`config.mk`:
```
export PLATFORM = ihp-sg13g2
export DESIGN_NAME = orange_track_controller
export DESIGN_NICKNAME = d
export VERILOG_FILES = /design/src/rtl/track_pkg.sv /design/src/rtl/sig_edge_detect.sv /design/src/rtl/orange_track_controller.sv
export SDC_FILE = /design/constraint.sdc
export NUM_CORES = 1
export LEC_CHECK = 0
export BUFFER_PORTS_ARGS = -buffer_cell sg13g2_buf_2
export CAP_MARGIN = 20
export CORE_ASPECT_RATIO = 0.5
export CORE_UTILIZATION = 55
export DETAILED_ROUTE_END_ITERATION = 8
export HOLD_SLACK_MARGIN = 0.08
export MAX_ROUTING_LAYER = Metal4
export PLACE_DENSITY = 0.78
export RECOVER_POWER = 25
export SETUP_SLACK_MARGIN = 0.5
export SYNTH_ARGS = -nofsm -noshare
export SYNTH_HDL_FRONTEND = slang
export SYNTH_HIERARCHICAL = 1
export SYNTH_SLANG_ARGS = --single-unit
```
`constraint.sdc`:
```
create_clock -name clk -period 3.3 [get_ports clk]
set_input_delay 0.66 -clock clk [delete_from_list [all_inputs] [get_ports clk]]
set_output_delay 0.66 -clock clk [all_outputs]
set_load 0.02 [all_outputs]
```
`src/rtl/track_pkg.sv`:
```
// rtl/track_pkg.sv - direction/state encodings and tie-break helper for the orange track controller
package track_pkg;

    typedef enum logic [2:0] {
        DIR_NONE   = 3'b000,
        DIR_LEFT   = 3'b001,
        DIR_RIGHT  = 3'b010,
        DIR_CENTER = 3'b011,
        DIR_STOP   = 3'b100
    } dir_e;

    typedef enum logic [2:0] {
        ST_IDLE   = 3'd0,
        ST_SYNC   = 3'd1,
        ST_ACCUM  = 3'd2,
        ST_DECIDE = 3'd3,
        ST_SEND   = 3'd4
    } state_e;

    // Argmax over the three vote counts; ties resolve CENTER, then LEFT, then RIGHT.
    function automatic dir_e pick_dir(input logic [31:0] center,
                                      input logic [31:0] left,
                                      input logic [31:0] right);
        if (center >= left && center >= right) begin
            return DIR_CENTER;
        end else if (left >= right) begin
            return DIR_LEFT;
        end else begin
            return DIR_RIGHT;
        end
    endfunction

endpackage

```
`src/rtl/sig_edge_detect.sv`:
```
// rtl/sig_edge_detect.sv - single-register sampler with a rise or fall pulse output
module sig_edge_detect #(
    parameter bit FALL = 1'b0
) (
    input  logic clk_i,
    input  logic rst_i,
    input  logic sig_i,
    output logic edge_o
);

    logic cur_q;
    logic prev_q;

    // Sample the raw signal once and keep the previous sample for edge comparison
    always_ff @(posedge clk_i or posedge rst_i) begin
        if (rst_i) begin
            cur_q  <= 1'b0;
            prev_q <= 1'b0;
        end else begin
            cur_q  <= sig_i;
            prev_q <= cur_q;
        end
    end

    assign edge_o = FALL ? (prev_q & ~cur_q) : (cur_q & ~prev_q);

endmodule

```
`src/rtl/orange_track_controller.sv`:
```
// rtl/orange_track_controller.sv - per-frame direction voting, persistence filter and command handshake (optional TRACK_TIMEOUT_EN)
module orange_track_controller
    import track_pkg::*;
#(
    parameter int VOTE_W         = 9,
    parameter int MIN_VOTES      = 8,
`ifdef TRACK_TIMEOUT_EN
    parameter int TIMEOUT_FRAMES = 15,
`endif
    parameter int PERSIST        = 2
) (
    input  logic       clk,
    input  logic       reset,
    input  logic       enable,
    input  logic       vsync,
    input  logic       href,
    input  logic       line_detect,
    input  logic [2:0] line_dir,
    output logic       cmd_valid,
    input  logic       cmd_ready,
    output logic [2:0] cmd_dir,
    output logic       frame_done,
    output logic       busy,
    output logic [7:0] drop_count
);

    localparam int PW = $clog2(PERSIST + 1);
    localparam int SW = VOTE_W + 2;
    localparam logic [PW-1:0] PERSIST_V = PW'(PERSIST);

    state_e            state_q, state_d;
    logic              href_fall;
    logic              vsync_rise;
    logic              line_det_q;
    logic [2:0]        line_dir_q;
    logic              vote_left, vote_right, vote_center;
    logic              cnt_clr, cnt_en;
    logic [VOTE_W-1:0] left_q, left_d;
    logic [VOTE_W-1:0] right_q, right_d;
    logic [VOTE_W-1:0] center_q, center_d;
    logic [SW-1:0]     total;
    dir_e              cand;
    dir_e              last_cand_q, last_cand_d;
    logic [PW-1:0]     persist_q, persist_d, persist_step;
    logic              persist_commit;
    logic              commit;
    dir_e              commit_dir;
    dir_e              cmd_dir_q, cmd_dir_d;
    logic [7:0]        drop_q, drop_d;
`ifdef TRACK_TIMEOUT_EN
    localparam int TW = $clog2(TIMEOUT_FRAMES + 1);
    localparam logic [TW-1:0] TIMEOUT_V = TW'(TIMEOUT_FRAMES);
    logic [TW-1:0]     timeout_q, timeout_d;
`endif

    function automatic logic [VOTE_W-1:0] sat_inc(input logic [VOTE_W-1:0] v);
        return (v == '1) ? v : v + 1'b1;
    endfunction

    sig_edge_detect #(.FALL(1'b1)) u_href_edge (
        .clk_i  (clk),
        .rst_i  (reset),
        .sig_i  (href),
        .edge_o (href_fall)
    );

    sig_edge_detect #(.FALL(1'b0)) u_vsync_edge (
        .clk_i  (clk),
        .rst_i  (reset),
        .sig_i  (vsync),
        .edge_o (vsync_rise)
    );

    // Classifier outputs take the same one-register delay as href so they line up with the fall pulse
    always_ff @(posedge clk or posedge reset) begin
        if (reset) begin
            line_det_q <= 1'b0;
            line_dir_q <= 3'b000;
        end else begin
            line_det_q <= line_detect;
            line_dir_q <= line_dir;
        end
    end

    assign vote_left   = href_fall & line_det_q & (line_dir_q == DIR_LEFT);
    assign vote_right  = href_fall & line_det_q & (line_dir_q == DIR_RIGHT);
    assign vote_center = href_fall & line_det_q & (line_dir_q == DIR_CENTER);

    // When counters restart and when a line vote may land; a line ending in DECIDE opens the next frame
    always_comb begin
        cnt_clr = 1'b0;
        cnt_en  = 1'b0;
        case (state_q)
            ST_SYNC: begin
                cnt_clr = vsync_rise;
            end
            ST_ACCUM: begin
                cnt_clr = !vsync_rise && !enable;
                cnt_en  = vsync_rise || enable;
            end
            ST_DECIDE: begin
                cnt_clr = 1'b1;
                cnt_en  = 1'b1;
            end
            ST_SEND: begin
                cnt_clr = vsync_rise;
                cnt_en  = !vsync_rise;
            end
            default: begin
                cnt_clr = 1'b0;
                cnt_en  = 1'b0;
            end
        endcase
    end

    // Saturating vote counters
    always_comb begin
        left_d   = cnt_clr ? '0 : left_q;
        right_d  = cnt_clr ? '0 : right_q;
        center_d = cnt_clr ? '0 : center_q;
        if (cnt_en && vote_left) begin
            left_d = sat_inc(left_d);
        end
        if (cnt_en && vote_right) begin
            right_d = sat_inc(right_d);
        end
        if (cnt_en && vote_center) begin
            center_d = sat_inc(center_d);
        end
    end

    // Frame decision, persistence filter and commit selection evaluated in DECIDE
    always_comb begin
        total = SW'(left_q) + SW'(right_q) + SW'(center_q);
        if (total < SW'(MIN_VOTES)) begin
            cand = DIR_NONE;
        end else begin
            cand = pick_dir(32'(center_q), 32'(left_q), 32'(right_q));
        end

        if (cand == last_cand_q) begin
            persist_step = (persist_q >= PERSIST_V) ? persist_q : persist_q + 1'b1;
        end else begin
            persist_step = PW'(1);
        end
        persist_commit = (persist_step >= PERSIST_V) && (cand != cmd_dir_q);

        last_cand_d = last_cand_q;
        persist_d   = persist_q;
        cmd_dir_d   = cmd_dir_q;
        commit      = 1'b0;
        commit_dir  = cand;
`ifdef TRACK_TIMEOUT_EN
        timeout_d   = timeout_q;
`endif
        if (state_q == ST_DECIDE) begin
`ifdef TRACK_TIMEOUT_EN
            if (cand == DIR_NONE) begin
                // Empty frames hold the last command; STOP fires once when the run reaches the limit
                if (timeout_q != TIMEOUT_V) begin
                    timeout_d = timeout_q + 1'b1;
                    if (timeout_d == TIMEOUT_V && cmd_dir_q != DIR_STOP) begin
                        commit     = 1'b1;
                        commit_dir = DIR_STOP;
                    end
                end
            end else begin
                timeout_d   = '0;
                last_cand_d = cand;
                persist_d   = persist_step;
                commit      = persist_commit;
            end
`else
            last_cand_d = cand;
            persist_d   = persist_step;
            commit      = persist_commit;
`endif
            if (commit) begin
                cmd_dir_d = commit_dir;
            end
        end
    end

    // A frame end while a command is still pending is dropped and counted
    always_comb begin
        drop_d = drop_q;
        if (state_q == ST_SEND && vsync_rise && drop_q != 8'hFF) begin
            drop_d = drop_q + 8'd1;
        end
    end

    // FSM state register
    always_ff @(posedge clk or posedge reset) begin
        if (reset) begin
            state_q <= ST_IDLE;
        end else begin
            state_q <= state_d;
        end
    end

    // FSM next-state logic
    always_comb begin
        state_d = state_q;
        case (state_q)
            ST_IDLE: begin
                if (enable) state_d = ST_SYNC;
            end
            ST_SYNC: begin
                if (vsync_rise)   state_d = ST_ACCUM;
                else if (!enable) state_d = ST_IDLE;
            end
            ST_ACCUM: begin
                if (vsync_rise)   state_d = ST_DECIDE;
                else if (!enable) state_d = ST_IDLE;
            end
            ST_DECIDE: begin
                state_d = commit ? ST_SEND : ST_ACCUM;
            end
            ST_SEND: begin
                if (cmd_ready) state_d = ST_ACCUM;
            end
            default: begin
                state_d = ST_IDLE;
            end
        endcase
    end

    // FSM outputs decoded from the current state
    always_comb begin
        cmd_valid  = (state_q == ST_SEND);
        frame_done = (state_q == ST_DECIDE);
        busy       = (state_q != ST_IDLE);
        cmd_dir    = cmd_dir_q;
        drop_count = drop_q;
    end

    // Datapath registers: vote counters, persistence, committed direction, drop counter
    always_ff @(posedge clk or posedge reset) begin
        if (reset) begin
            left_q      <= '0;
            right_q     <= '0;
            center_q    <= '0;
            last_cand_q <= DIR_NONE;
            persist_q   <= '0;
            cmd_dir_q   <= DIR_NONE;
            drop_q      <= 8'd0;
        end else begin
            left_q      <= left_d;
            right_q     <= right_d;
            center_q    <= center_d;
            last_cand_q <= last_cand_d;
            persist_q   <= persist_d;
            cmd_dir_q   <= cmd_dir_d;
            drop_q      <= drop_d;
        end
    end

`ifdef TRACK_TIMEOUT_EN
    // Consecutive empty-frame counter
    always_ff @(posedge clk or posedge reset) begin
        if (reset) begin
            timeout_q <= '0;
        end else begin
            timeout_q <= timeout_d;
        end
    end
`endif

endmodule

```
`ihp-sg13g2_excerpts/config.mk`:
```
# Excerpt of ihp-sg13g2/config.mk
# The design's config.mk overrides what is set with ?=.
export DONT_USE_CELLS += \
sg13g2_lgcp_1 \
sg13g2_sighold \
sg13g2_slgcp_1 \
sg13g2_dfrbp_2
export MIN_ROUTING_LAYER    ?= Metal2
export MAX_ROUTING_LAYER    ?= Metal5
```
`ihp-sg13g2_excerpts/tech.lef`:
```
# Excerpt of ihp-sg13g2/lef/sg13g2_tech.lef
LAYER Metal2
  TYPE ROUTING ;
  DIRECTION VERTICAL ;
  PITCH 0.48 ;
  WIDTH 0.20 ;
END Metal2
LAYER Metal3
  TYPE ROUTING ;
  DIRECTION HORIZONTAL ;
  PITCH 0.42 ;
  WIDTH 0.20 ;
END Metal3
LAYER Metal4
  TYPE ROUTING ;
  DIRECTION VERTICAL ;
  PITCH 0.48 ;
  WIDTH 0.20 ;
END Metal4
LAYER Metal5
  TYPE ROUTING ;
  DIRECTION HORIZONTAL ;
  PITCH 0.42 ;
  WIDTH 0.20 ;
END Metal5
# Excerpt of ihp-sg13g2/lef/sg13g2_stdcell.lef
SITE CoreSite
  CLASS CORE ;
  SIZE 0.48 BY 3.78 ;
END CoreSite
```
`ihp-sg13g2_excerpts/setRC.tcl`:
```
# Excerpt of ihp-sg13g2/setRC.tcl
# kohm/um and pF/um, for estimates until the routed wires are extracted.
set_layer_rc -layer Metal2 -resistance 2.53519E-03 -capacitance 1.69121E-04
set_layer_rc -layer Metal3 -resistance 1.54329E-03 -capacitance 1.82832E-04
set_layer_rc -layer Metal4 -resistance 6.31424E-04 -capacitance 1.66454E-04
set_layer_rc -layer Metal5 -resistance 6.84051E-04 -capacitance 8.57431E-05
set_wire_rc -signal -resistance 2.07259E-03 -capacitance 1.73072E-04
set_wire_rc -clock -resistance 2.48603E-03 -capacitance 1.44812E-04
```
`ihp-sg13g2_excerpts/cells.lib`:
```
/* Parts of the Liberty data used for synthesis and timing (excerpt, values as in the source). It
   holds, for a selection of cell families, the type with the most instances after synthesis of the
   first run. It also covers part of the worst setup path after layout of the first run. Some of
   that path's arcs have their delay table, with only the index points near the path's slews and
   loads. Of an arc's conditions, only those that set its delay on the path are kept. The other
   tables are samples, cut to their first index points. Other cells, attributes and tables are
   omitted. */
/* ihp-sg13g2/lib/sg13g2_stdcell_typ_1p20V_25C.lib */
library (sg13g2_stdcell_typ_1p20V_25C) {
  delay_model : table_lookup;
  capacitive_load_unit (1,pf);
  leakage_power_unit : "1pW";
  time_unit : "1ns";
  voltage_unit : "1V";
  nom_temperature : 25;
  nom_voltage : 1.2;
  operating_conditions (sg13g2_stdcell_typ_1p20V_25C) {
    process : 1;
    temperature : 25;
    voltage : 1.2;
  }
  lu_table_template (TIMING_DELAY_7x7ds1) {
    variable_1 : input_net_transition;
    variable_2 : total_output_net_capacitance;
  }
  power_lut_template (passive_POWER_7x1ds1) {
    variable_1 : input_transition_time;
  }
  cell (sg13g2_a21oi_2) {
    area : 14.5152;
    pin (Y) {
      direction : "output";
      function : "!((A1*A2)+B1)";
      timing () {
        related_pin : "A1";
        timing_sense : negative_unate;
        timing_type : combinational;
        cell_rise (TIMING_DELAY_7x7ds1) {
          index_1 ("0.0186, 0.0966, 0.174");
          index_2 ("0.001, 0.0468");
          values ( \
            "0.0426892, 0.17852", \
            "0.0672979, 0.210893", \
            "0.0802396, 0.238021" \
          );
        }
      }
    }
    pin (A1) {
      direction : "input";
      capacitance : 0.00581304;
    }
    pin (A2) {
      direction : "input";
      capacitance : 0.00608028;
    }
    pin (B1) {
      direction : "input";
      capacitance : 0.00564011;
    }
  }
  cell (sg13g2_and3_1) {
    area : 12.7008;
    pin (X) {
      direction : "output";
      function : "(A*B*C)";
      timing () {
        related_pin : "B";
        timing_sense : positive_unate;
        timing_type : combinational;
        cell_rise (TIMING_DELAY_7x7ds1) {
          index_1 ("0.0966, 0.174, 0.3294");
          index_2 ("0.001, 0.0234");
          values ( \
            "0.129781, 0.205969", \
            "0.152556, 0.230409", \
            "0.186527, 0.267492" \
          );
        }
      }
    }
    pin (A) {
      direction : "input";
      capacitance : 0.00253572;
    }
    pin (B) {
      direction : "input";
      capacitance : 0.00251441;
    }
    pin (C) {
      direction : "input";
      capacitance : 0.00252248;
    }
  }
  cell (sg13g2_buf_1) {
    area : 7.2576;
    pin (X) {
      direction : "output";
      function : "A";
      timing () {
        related_pin : "A";
        timing_sense : positive_unate;
        timing_type : combinational;
        cell_rise (TIMING_DELAY_7x7ds1) {
          index_1 ("0.0186, 0.0966");
          index_2 ("0.001, 0.0234, 0.039");
          values ( \
            "0.0497009, 0.115315, 0.158891", \
            "0.0829743, 0.149228, 0.192875" \
          );
        }
      }
    }
    pin (A) {
      direction : "input";
      capacitance : 0.00226339;
    }
  }
  cell (sg13g2_dfrbpq_1) {
    area : 48.9888;
    cell_leakage_power : 510.516;
    pin (Q) {
      direction : "output";
      function : "IQ";
    }
    pin (CLK) {
      direction : "input";
      capacitance : 0.00276968;
      internal_power () {
        rise_power (passive_POWER_7x1ds1) {
          index_1 ("0.0186, 0.0966");
          values ( \
            "0.0110468, 0.0106605" \
          );
        }
      }
    }
    pin (D) {
      direction : "input";
      capacitance : 0.00141962;
    }
    pin (RESET_B) {
      direction : "input";
      capacitance : 0.00508666;
    }
    ff (IQ,IQN) {
      clear : "RESET_B'";
      clocked_on : "CLK";
      next_state : "D";
    }
  }
  cell (sg13g2_inv_1) {
    area : 5.4432;
    cell_leakage_power : 63.0032;
    pin (Y) {
      direction : "output";
      function : "!(A)";
    }
    pin (A) {
      direction : "input";
      capacitance : 0.00286745;
    }
  }
  cell (sg13g2_nand2_1) {
    area : 7.2576;
    cell_leakage_power : 81.2456;
    pin (Y) {
      direction : "output";
      function : "!(A*B)";
    }
    pin (A) {
      direction : "input";
      capacitance : 0.00288593;
    }
    pin (B) {
      direction : "input";
      capacitance : 0.00297812;
    }
  }
  cell (sg13g2_nand3_1) {
    area : 9.072;
    pin (Y) {
      direction : "output";
      function : "!(A*B*C)";
      timing () {
        related_pin : "C";
        timing_sense : negative_unate;
        timing_type : combinational;
        cell_fall (TIMING_DELAY_7x7ds1) {
          index_1 ("0.0186, 0.0966");
          index_2 ("0.001, 0.0234, 0.039");
          values ( \
            "0.0571511, 0.192513, 0.285443", \
            "0.0828929, 0.223763, 0.317191" \
          );
        }
      }
    }
    pin (A) {
      direction : "input";
      capacitance : 0.00287977;
    }
    pin (B) {
      direction : "input";
      capacitance : 0.00300949;
    }
    pin (C) {
      direction : "input";
      capacitance : 0.00297917;
    }
  }
  cell (sg13g2_nor2_1) {
    area : 7.2576;
    cell_leakage_power : 82.9235;
    pin (Y) {
      direction : "output";
      function : "!(A+B)";
    }
    pin (A) {
      direction : "input";
      capacitance : 0.00304068;
    }
    pin (B) {
      direction : "input";
      capacitance : 0.00291906;
    }
  }
  cell (sg13g2_nor4_2) {
    area : 21.7728;
    pin (Y) {
      direction : "output";
      function : "!(A+B+C+D)";
      timing () {
        related_pin : "D";
        timing_sense : negative_unate;
        timing_type : combinational;
        cell_rise (TIMING_DELAY_7x7ds1) {
          index_1 ("0.0186, 0.0966, 0.174");
          index_2 ("0.001, 0.0468");
          values ( \
            "0.0622659, 0.339914", \
            "0.0865372, 0.365531", \
            "0.10441, 0.392836" \
          );
        }
      }
    }
    pin (A) {
      direction : "input";
      capacitance : 0.00575888;
    }
    pin (B) {
      direction : "input";
      capacitance : 0.00571716;
    }
    pin (C) {
      direction : "input";
      capacitance : 0.00567206;
    }
    pin (D) {
      direction : "input";
      capacitance : 0.00553397;
    }
  }
  cell (sg13g2_o21ai_1) {
    area : 9.072;
    cell_leakage_power : 126.64;
    pin (Y) {
      direction : "output";
      function : "!((A1+A2)*B1)";
      timing () {
        related_pin : "B1";
        timing_sense : negative_unate;
        timing_type : combinational;
        when : "(!A1 * A2)";
        cell_rise (TIMING_DELAY_7x7ds1) {
          index_1 ("0.174, 0.3294, 0.6408, 1.263");
          index_2 ("0.001, 0.0234, 0.039");
          values ( \
            "0.0625123, 0.18345, 0.241251", \
            "0.0802571, 0.241576, 0.311932", \
            "0.103777, 0.328262, 0.421662", \
            "0.13537, 0.446501, 0.576663" \
          );
        }
      }
    }
    pin (A1) {
      direction : "input";
      capacitance : 0.00337155;
    }
    pin (A2) {
      direction : "input";
      capacitance : 0.0033406;
    }
    pin (B1) {
      direction : "input";
      capacitance : 0.00320963;
    }
  }
  cell (sg13g2_or3_1) {
    area : 12.7008;
    pin (X) {
      direction : "output";
      function : "(A+B+C)";
      timing () {
        related_pin : "C";
        timing_sense : positive_unate;
        timing_type : combinational;
        cell_rise (TIMING_DELAY_7x7ds1) {
          index_1 ("0.0186, 0.0966");
          index_2 ("0.001, 0.0234");
          values ( \
            "0.0563994, 0.122522", \
            "0.0926472, 0.159668" \
          );
        }
      }
    }
    pin (A) {
      direction : "input";
      capacitance : 0.00259423;
    }
    pin (B) {
      direction : "input";
      capacitance : 0.00252763;
    }
    pin (C) {
      direction : "input";
      capacitance : 0.00240308;
    }
  }
}
```
* The excerpt's cells in the synthesized netlist of the first run *
cells by type
  library cell      count  total area (um2)
  dfrbpq_1          52     2547.4
  o21ai_1           33     299.4
  nor2_1            32     232.2
  inv_1             28     152.4
  nand2_1           27     196.0
  nand3_1           18     163.3
  and3_1            6      76.2
  buf_1             5      36.3
  a21oi_2           2      29.0
  or3_1             2      25.4
  nor4_2            1      21.8
  other types (25)  158    1821.4
  total             364    5600.8

* Slew, load and delay along the final worst setup path of the first run *
Extracted parasitics: loads include the wires, and delays are computed at the effective capacitance, not at the whole load.

launch
  path kind = in2reg
  arrival at the input port = 0.6600 ns

arcs
  library cell  pins   edge in and out  wire delay to the input (ns)  input slew (ns)  load (pF)  cell delay (ns)  output arrival (ns)
  buf_1         A->X   rise->rise       0.0000                        0.0001           0.0188     0.0938           0.7538
  or3_1         C->X   rise->rise       0.0003                        0.0838           0.0041     0.0958           0.8500
  nand3_1       C->Y   rise->fall       0.0000                        0.0309           0.0069     0.0970           0.9470
  a21oi_2       A1->Y  fall->rise       0.0001                        0.0883           0.0203     0.1246           1.0716
  and3_1        B->X   rise->rise       0.0001                        0.1115           0.0147     0.1809           1.2527
  nand3_1       C->Y   rise->fall       0.0001                        0.0761           0.0130     0.1507           1.4035
  or2_1         B->X   fall->fall       0.0001                        0.1352           0.0160     0.1736           1.5771
  nor4_2        D->Y   fall->rise       0.0002                        0.0673           0.0171     0.1755           1.7528
  nand4_1       D->Y   rise->fall       0.0001                        0.2007           0.0291     0.3656           2.1184
  o21ai_1       B1->Y  fall->rise       0.0004                        0.3549           0.0040     0.1045           2.2234

at the end point
  data arrival time = 2.2234 ns
  required time = 3.3466 ns
  slack = 1.1232 ns

==> impl_metrics.toml, run 1 <==
[floorplan]
ioPinCount = 24
core-area_sq_um = 9670
chipWidth_um = 178
tap_cells = 0
start_util = 0.579
rows = 18
die-area_sq_um = 18900
fp.dieH_um = 106

[route]
vias = 2679
drt-initial-drc-count = 245
avgRoutedWirePerCell_um = 24.6
routed_via_density = 6.68
ant_nets = 0
drc_errors = 0
dr.pass1.iters = 4
wl_um = 9850

[placed_design]
gp_congestion = 0.633
port_buffers = 22
post-dp-hpwl_um = 7720

[global_routing]
antenna_found_initial = 0
track_usage = 0.106
grt_max_degree = 9
grt_pass1_wl_um = 16300
grt_pass1_vias = 2644
overflow = 0

[worst_setup_path]
path_max_fanout = 7
critical-path-max-stage-delay_ns = 0.37
crit_arrival_ns = 2.22
path_cells = "buf_1 > or3_1 > nand3_1 > a21oi_2 > and3_1 > nand3_1 > or2_1 > nor4_2 > nand4_1 > o21ai_1"
startpoint_type = "input pin"
crit_type = "input pin to flip-flop"
crit_path_top_delay_cell = "nand4_1"
endpoint_kind = "flip-flop"
path_common_cell = "nand3_1"
required_ns = 3.35

[run]
cap_violations = 0

[synthesis]
syn_nets = 374
ys_warn_count = 5
postSynthCellCount = 364
yosysUniqueCellTypes = 36
synth_seq_cells = 52
ys_seq_area_frac = 0.455
synthesis.area_sq_um = 5600
avgSynthCellArea_sq_um = 15.4

[sta]
finalMaxSlewViolations = 0
grt_setup_unrepaired = "no"
drv_fanout = 0
period_share = 0.660
finalSetupViolations = 0
finalHoldViolations = 0
relSlewSlack = 0.814
tightest_slew_ns = 0.467
max_freq_mhz = 459
fin_skew_ns = 0.00384
tns_ns = 0
min_period_ns = 2.18

[cts]
clockBufferDepth = 2
h-tree-depth = 3
cts_made_buffers = 9
cts_hold_buf = 0
cts_tree = "built"
clock_sinks = 52
clk_pin_slew_ns = 0.03
ctsResizeCount = 0
worstSkewPairLatency_ns = 0.18
cts_setup_buffers = 0
root_buffer = "buf_8"

[cells_and_area]
register_area_sq_um = 2550
syn_to_final_growth_pct = 6.67
antennaDiodeCount = 0
num-fill-cells = 499
nets = 409
final_util = 0.618
drive_above_1_share = 0.0873
multi_input_area_sq_um = 2730

[worst_hold_path]
hp-class = "flip-flop to flip-flop"

[power]
leakage_nw = 261
powerDensity_nw_per_um2 = 233
peakVddDrop_mv = 2.66

[outcome]
status = "completed"
## worst paths after layout
kind / from / endpoint / slack [ns] / cells after the start
setup / recovery: enable / left_q[2] / 1.12 / 10
setup reg to reg: center_q[7] / cmd_dir[1] / 1.33 / 9
max in group asynchronous: reset / right_q[2] / 1.91 / 4
min in group asynchronous: reset / u_href_edge/cur_q / 0.73 / 2
hold reg to reg: u_vsync_edge/cur_q / u_vsync_edge/prev_q / 0.22 / 0
hold / removal: u_vsync_edge/cur_q / u_vsync_edge/prev_q / 0.22 / 0
## worst max-delay path: cells and delay by family
family                 cells  cell delay (ns)
AOI/OAI and AO/OA          2             0.22
buffers and inverters      1             0.09
and+or+nand+nor            7             1.25
## flip-flops by register name (all words and copies together) (netlist names)
| signal | flops |
|---|---|
| cmd_dir | 2 |
| state_q | 3 |
| line_det_q | 1 |
| u_href_edge/prev_q | 1 |
| persist_q | 2 |
| u_vsync_edge/cur_q | 1 |
| line_dir_q | 3 |
| right_q | 9 |
| last_cand_q | 2 |
| u_href_edge/cur_q | 1 |
| u_vsync_edge/prev_q | 1 |
| drop_count | 8 |
| left_q | 9 |
| center_q | 9 |
## cells in the mapped netlist
cell type | n | area share
nor2b_2 | 3 | 0.0068
xnor2_1 | 21 | 0.054
inv_1 | 28 | 0.027
nand2_1 | 27 | 0.035
o21ai_1 | 33 | 0.053
a21o_1 | 3 | 0.0068
or3_1 | 2 | 0.0045
tielo | 1 | 0.0013
nand3_1 | 18 | 0.029
or2_1 | 7 | 0.011
nor4_2 | 1 | 0.0039
nor2b_1 | 14 | 0.023
xor2_1 | 6 | 0.016
buf_1 | 5 | 0.0065
or4_1 | 1 | 0.0026
nor2_1 | 32 | 0.041
buf_8 | 2 | 0.0084
and2_2 | 1 | 0.0019
nand3b_1 | 4 | 0.0091
mux2_1 | 4 | 0.013
a221oi_1 | 8 | 0.021
nor2_2 | 2 | 0.0039
nor4_1 | 10 | 0.019
and4_2 | 1 | 0.0029
dfrbpq_1 | 52 | 0.45
and2_1 | 5 | 0.0081
and3_1 | 6 | 0.014
a22oi_1 | 7 | 0.014
buf_4 | 3 | 0.0078
nand2b_1 | 15 | 0.024
a21oi_1 | 17 | 0.028
and4_1 | 4 | 0.010
buf_2 | 4 | 0.0065
nor3_1 | 9 | 0.015
a21oi_2 | 2 | 0.0052
nand4_1 | 6 | 0.012
## metrics by stage
stage,cell area [sq um],power (mW),hold WS (ns),setup WS (ns),cells
after detailed placement,5750,1.04,0.208,0.989,388
after global placement,5750,1.04,0.198,1.10,388
final,5970,1.39,0.215,1.12,401
after global routing,5970,1.44,0.227,0.967,401
after floorplan,5600,1.00,0.192,1.39,364
after CTS,5990,1.40,0.217,1.18,401
## logic make-up after synthesis
| kind of cell | Yosys count | synth area share |
|---|---|---|
| DFF | 52 | 0.455 |
| xor gates and xnor gates | 27 | 0.0700 |
| buffers and inverters | 42 | 0.0564 |
| AOI/OAI and AO/OA | 70 | 0.127 |
| other | 1 | 0.00130 |
| and+or+nand+nor | 168 | 0.277 |
| muxes | 4 | 0.0130 |
## area by class of cell
| class | count | share of cell area |
|---|---|---|
| Multi-Input combinational cell | 269 | 0.456 |
| Inverter | 28 | 0.0255 |
| Clock inverter | 4 | 0.00364 |
| Sequential cell | 52 | 0.426 |
| Timing Repair Buffer | 38 | 0.0513 |
| Clock buffer | 9 | 0.0355 |
| Tie cell | 1 | 0.00121 |
## power breakdown
part	total [mW]	internal, mW	switching [mW]
clock network	0.360	0.204	0.155
logic	0.132	0.0455	0.0866
registers	0.900	0.885	0.0149
## metal layers
layer / global-route usage / routed length (um) / up-vias
Metal1: - / - / 1360
Metal2: 0.182 / 4700 / 1201
Metal3: 0.125 / 4460 / 118
Metal4: 0.00374 / 686 / 0
Metal5: - / 0 / -
## placed cells by master, fill, tap and decap left out, types with 2 or more instances in the layout
| cell | Yosys | layout |
|---|---|---|
| and3_1 | 6 | 6 |
| a22oi_1 | 7 | 7 |
| and4_1 | 4 | 4 |
| nand2b_1 | 15 | 15 |
| or3_1 | 2 | 2 |
| a21o_1 | 3 | 3 |
| dfrbpq_1 | 52 | 52 |
| nor3_1 | 9 | 9 |
| xnor2_1 | 21 | 21 |
| or2_1 | 7 | 7 |
| buf_8 | 2 | 9 |
| nor2b_2 | 3 | 3 |
| mux2_1 | 4 | 4 |
| a21oi_2 | 2 | 2 |
| nor2b_1 | 14 | 14 |
| buf_2 | 4 | 17 |
| xor2_1 | 6 | 6 |
| o21ai_1 | 33 | 33 |
| a21oi_1 | 17 | 17 |
| nand4_1 | 6 | 6 |
| and2_1 | 5 | 5 |
| nand2_1 | 27 | 27 |
| inv_1 | 28 | 32 |
| nand3b_1 | 4 | 4 |
| nor4_1 | 10 | 10 |
| buf_1 | 5 | 21 |
| nand3_1 | 18 | 18 |
| a221oi_1 | 8 | 8 |
| nor2_1 | 32 | 33 |
Power figures use the tool's default switching activity.
==> inputs of run 2 (changes only) <==
ABC_AREA = 1   (was default)
CORE_UTILIZATION = 54   (was 55)
PLACE_DENSITY = 0.79   (was 0.78)
clock period = 1.9 ns   (was 3.3 ns; I/O delays follow)
==> run 2 against run 1 <==
Cell area grew 24%. Worst hold slack gained 0.023 ns. Synthesized cell count increased by 9.3%. Cell count up 42%.
==> impl_metrics.toml, run 2 <==
[outcome]
status = "completed"

[power]
peakVddDrop_mv = 6.80
powerDensity_nw_per_um2 = 391
power_mw = 2.89
leakage_nw = 215

[cts]
worstSkewPairLatency_ns = 0.18
clock_sinks = 52
root_buffer = "buf_8"
clk_pin_slew_ns = 0.04
cts_tree = "built"
h-tree-depth = 3
cts_made_buffers = 9
clockBufferDepth = 2
cts_hold_buf = 0

[worst_setup_path]
timing.rr.end = "center_q[2]"
crit_path_top_delay_cell = "dfrbpq_2"
crit_type = "flip-flop to flip-flop"
worstReg2RegStart = "u_vsync_edge/cur_q"
path_max_fanout = 7
endpoint_kind = "flip-flop"
critPathTopFamily = "simple AND/OR/NAND/NOR gates"
startpoint_type = "flip-flop"
path_common_cell = "inv_2"
required_ns = 1.94
crit_arrival_ns = 1.81
rrSetupSlack_ns = 0.13
path_buf_inv = 9
critical_path_cell_count = 19
startpoint = "u_vsync_edge/cur_q"
path_cells = "inv_2 > nor2_2 > buf_1 > inv_2 > nor3_2 > nand2b_1 > nor2_2 > buf_8 > nand2_2 > nor2_2 > inv_2 > nor2_2 > inv_2 > buf_2 > nor4_2 > inv_2 > nor3_2 > inv_2 > o21ai_1"
rr_worst_depth = 19
cp-endpoint = "center_q[2]"
critical-path-max-stage-delay_ns = 0.18

[global_routing]
grt_pass1_vias = 3221
track_usage = 0.125
overflow = 0
grt_max_degree = 9
antenna_found_initial = 0
grt_pass1_wl_um = 19800

[sta]
finalMaxSlewViolations = 0
relSlewSlack = 0.891
min_period_ns = 1.77
fin_skew_ns = 0.00485
finalSetupViolations = 0
fin_ws_ns = 0.126
finalHoldViolations = 0
period_share = 0.934
tightest_slew_ns = 0.273
tns_ns = 0
grt_setup_unrepaired = "yes"
drv_fanout = 0
max_freq_mhz = 564

[floorplan]
chipWidth_um = 179
start_util = 0.572
fp.dieH_um = 107
rows = 18
core-area_sq_um = 9730
die-area_sq_um = 19100
ioPinCount = 24
tap_cells = 0

[synthesis]
postSynthCellCount = 398
ys_seq_area_frac = 0.458
synthesis.area_sq_um = 5570
synth_seq_cells = 52
synth_common_cells = "nand2_1, inv_1, dfrbpq_1, nor2_1, o21ai_1"
ys_warn_count = 5
avgSynthCellArea_sq_um = 14.0
syn_nets = 408
yosysUniqueCellTypes = 33
synthFlopType = "dfrbpq_1"
synthTopCellsByArea = "dfrbpq_1, nand2_1, o21ai_1, nor2_1, inv_1"
synth_top_area_cell = "dfrbpq_1"
synth_top_area_frac = 0.458
yosysMostFrequentCell = "nand2_1"

[cells_and_area]
mostFrequentLayoutCell = "buf_1"
drive_above_1_share = 0.323
design_area_sq_um = 7380
nets = 574
layout_common_cells = "buf_1, inv_1, o21ai_1, nand2_2, nand2_1"
syn_to_final_growth_pct = 32.6
num-fill-cells = 346
largestRegisters = "center_q x9, left_q x9, right_q x9"
antennaDiodeCount = 0

[placed_design]
post-dp-hpwl_um = 7840
gp_congestion = 0.683
place_area_sq_um = 5950
place_ws_ns = 0.0878
port_buffers = 22

[route]
vias = 3674
ant_nets = 0
wl_metal3_um = 5760
dr.pass1.iters = 6
wl_metal4_um = 1930
wl_um = 14400
avgRoutedWirePerCell_um = 25.4
routed_via_density = 6.46
wl_metal2_um = 6740
drt-initial-drc-count = 369
top_layer_used = "Metal4"
drc_errors = 0

[worst_hold_path]
hp-class = "flip-flop to flip-flop"

[run]
cap_violations = 0
## run 2: changes by cell type after synthesis, moves of 9 or more
cell,change
nand3_1,-11
inv_1,+27
nor2_2,+9
nor2_1,+13
nor2b_1,-9
nand2_2,+13
nand2_1,+31
## run 2: kinds of logic after synthesis
family                 count (synthesis)  synth area share
AND/OR/NAND/NOR                      180             0.283
AO/OA/AOI/OAI                         77             0.134
buffers and inverters                 69            0.0743
flip-flops                            52             0.458
XOR/XNOR                              18            0.0469
multiplexers                           1           0.00326
other                                  1           0.00130
## run 2: where the power goes
group,internal [mW],switching [mW]
clock network,0.373,0.291
registers,1.62,0.0609
logic,0.219,0.324
total,2.21,0.676
## run 2: per-stage QoR
step / util / hold slack [ns] / std cells
4_1_cts: 0.724 / 0.239 / 543
6_report: 0.758 / 0.238 / 569
3_3_place_gp: 0.611 / 0.208 / 435
3_5_place_dp: 0.611 / 0.210 / 435
5_1_grt: 0.758 / 0.246 / 569
2_1_floorplan: - / 0.202 / 398
## run 2: final cells by class
class | count | area [sq um] | area share
Clock inverter | 4 | 21.8 | 0.00295
Multi-Input combinational cell | 276 | 2820 | 0.382
Sequential cell | 52 | 2590 | 0.351
Inverter | 66 | 452 | 0.0612
Clock buffer | 12 | 234 | 0.0317
Tie cell | 1 | 7.26 | 0.000983
Timing Repair Buffer | 158 | 1260 | 0.171
## run 2: repair_timing
action,in CTS,in global routing
setup buffers,92,26
gates resized for setup,48,36
pin swaps,37,36
endpoints found under the setup margin,32,37
## run 2: worst min-delay path by stage
stage | from | endpoint | slack, ns | depth (start not counted)
final | u_href_edge/cur_q | u_href_edge/prev_q | 0.24 | 0
after global placement | u_href_edge/cur_q | u_href_edge/prev_q | 0.21 | 0
after global routing | u_href_edge/cur_q | u_href_edge/prev_q | 0.25 | 0
after detailed placement | u_vsync_edge/cur_q | u_vsync_edge/prev_q | 0.21 | 0
after CTS | u_href_edge/cur_q | u_href_edge/prev_q | 0.24 | 0
after floorplan | u_vsync_edge/cur_q | u_vsync_edge/prev_q | 0.20 | 0
## run 2: per-layer routing
metal | global-route usage | vias up
Metal4 | 0.00842 | 0
Metal5 | - | -
Metal2 | 0.230 | 1666
Metal1 | - | 1669
Metal3 | 0.133 | 339
==> inputs of run 3 (changes only) <==
GPL_ROUTABILITY_DRIVEN = 0   (was default)
PLACE_DENSITY = 0.88   (was 0.79)
==> run 3 against run 2 <==
The run now ends with negative setup slack unresolved. Global-route usage is 0.76 points higher. Via count is 6.8% higher. Non-clock buffer count decreased by 23. Utilization is 1.5 points lower. Maximum frequency fell by 7.0%. Worst hold slack lost 0.0099 ns. First-iteration DRC count is 59% higher. Clock power is 3% higher.
==> impl_metrics.toml, run 3 (synthesis gave the netlist of run 2 again) <==
[floorplan]
tap_cells = 0
rows = 18
core-area_sq_um = 9730
fp.dieH_um = 107
chipWidth_um = 179
start_util = 0.572
ioPinCount = 24
die-area_sq_um = 19100

[sta]
finalMaxSlewViolations = 0
grt_setup_unrepaired = "yes"
min_period_ns = 1.91
tns_ns = -0.00695
tightest_slew_ns = 0.264
fin_skew_ns = 0.00710
finalSetupViolations = 1
holdWs_ns = 0.228
finalHoldViolations = 0
fin_ws_ns = -0.00695
relSlewSlack = 0.895
drv_fanout = 0
max_freq_mhz = 524
period_share = 1.00

[global_routing]
grt_pass1_vias = 3195
overflow = 0
antenna_found_initial = 0
grt_max_degree = 9
track_usage = 0.132
grt_pass1_wl_um = 20500

[power]
leakage_nw = 226
powerDensity_nw_per_um2 = 410
peakVddDrop_mv = 7.74

[placed_design]
port_buffers = 22
place_ws_ns = 0.0992
post-dp-hpwl_um = 7740

[cells_and_area]
mostFrequentLayoutCell = "buf_1"
drive_above_1_share = 0.324
syn_to_final_growth_pct = 30.0
num-fill-cells = 330
largestRegisters = "center_q x9, left_q x9, right_q x9"
nets = 551
antennaDiodeCount = 0
layout_common_cells = "buf_1, nand2_1, inv_1"
final_util = 0.744

[worst_setup_path]
critical-path-max-stage-delay_ns = 0.19
required_ns = 1.96
rrSetupSlack_ns = -0.007
crit_type = "flip-flop to flip-flop"
path_cells = "inv_2 > nor2_2 > buf_1 > inv_2 > nor2_2 > inv_2 > nand2_2 > nor2_2 > buf_2 > inv_4 > buf_2 > nor2_1 > nand2_2 > inv_2 > nand2_2 > nor2b_2 > nand2_2 > xnor2_1 > nand2_1"
endpoint_kind = "flip-flop"
startpoint_type = "flip-flop"
worstReg2RegStart = "u_vsync_edge/cur_q"
rr_worst_depth = 19
crit_arrival_ns = 1.96
timing.rr.end = "center_q[7]"
path_max_fanout = 8
crit_path_top_delay_cell = "dfrbpq_1"

[outcome]
violations = "negative setup slack"
status = "finished, violations left"

[cts]
clockBufferDepth = 2
cts_made_buffers = 9
h-tree-depth = 3
clock_sinks = 52
worstSkewPairLatency_ns = 0.18
cts_tree = "built"
root_buffer = "buf_8"
clk_pin_slew_ns = 0.03

[run]
cap_violations = 0

[worst_hold_path]
worstHoldStart = "u_href_edge/cur_q"
hp-class = "flip-flop to flip-flop"
holdPathEnd = "u_href_edge/prev_q"
holdPathStages = 0

[route]
wl_um = 17600
vias = 3923
drt-initial-drc-count = 588
ant_nets = 0
avgRoutedWirePerCell_um = 32.2
routed_via_density = 7.18
drc_errors = 0
dr.pass1.iters = 5
run 3: through the flow:
step	cell area [sq um]	power, mW	std cells
2_1_floorplan	5640	1.97	398
3_3_place_gp	5930	2.09	433
3_5_place_dp	5930	2.10	433
4_1_cts	6750	2.80	505
5_1_grt	7240	3.03	546
6_report	7240	2.97	546
run 3: worst max-delay path by stage:
stage,to,slack (ns),from
2_1_floorplan,right_q[7],0.37,state_q[2]
3_3_place_gp,right_q[7],0.15,enable
3_5_place_dp,left_q[7],0.1,enable
4_1_cts,left_q[7],0.33,state_q[2]
5_1_grt,center_q[7],-0.11,u_vsync_edge/cur_q
6_report,center_q[7],-0.007,u_vsync_edge/cur_q
run 3: what timing repair did:
action	CTS	global route
endpoints found under the setup margin	31	36
gates resized for setup	38	45
setup buffers	56	41
pin swaps	38	45
hold buffers	0	0
run 3: where the power goes:
part	internal, mW	switching, mW
Sequential	1.62	0.0701
Combinational	0.226	0.373
Clock	0.374	0.311
Total	2.22	0.755
run 3: final cells by class:
cell class	instances	area, sq um	area share
repair buffers	135	1140	0.157
tie cells	1	7.26	0.00100
clock buffers	12	234	0.0323
inverters	66	452	0.0624
flip-flops and latches	52	2580	0.356
multi-input cells	276	2810	0.388
clock inverters	4	21.8	0.00301
run 3: worst max-delay path: cells and delay by family, from the launching register on:
| family | cells | cell delay [ns] |
|---|---|---|
| and+or+nand+nor | 10 | 0.90 |
| DFF | 1 | 0.19 |
| buffers and inverters | 8 | 0.56 |
| xor gates and xnor gates | 1 | 0.13 |
run 3: routing by layer:
layer   up-vias  GRT usage  routed length, um
Metal3      545      0.129               6620
Metal1     1625          -                  -
Metal2     1753      0.249               7040
Metal5        -          -                  0
Metal4        0     0.0206               3910
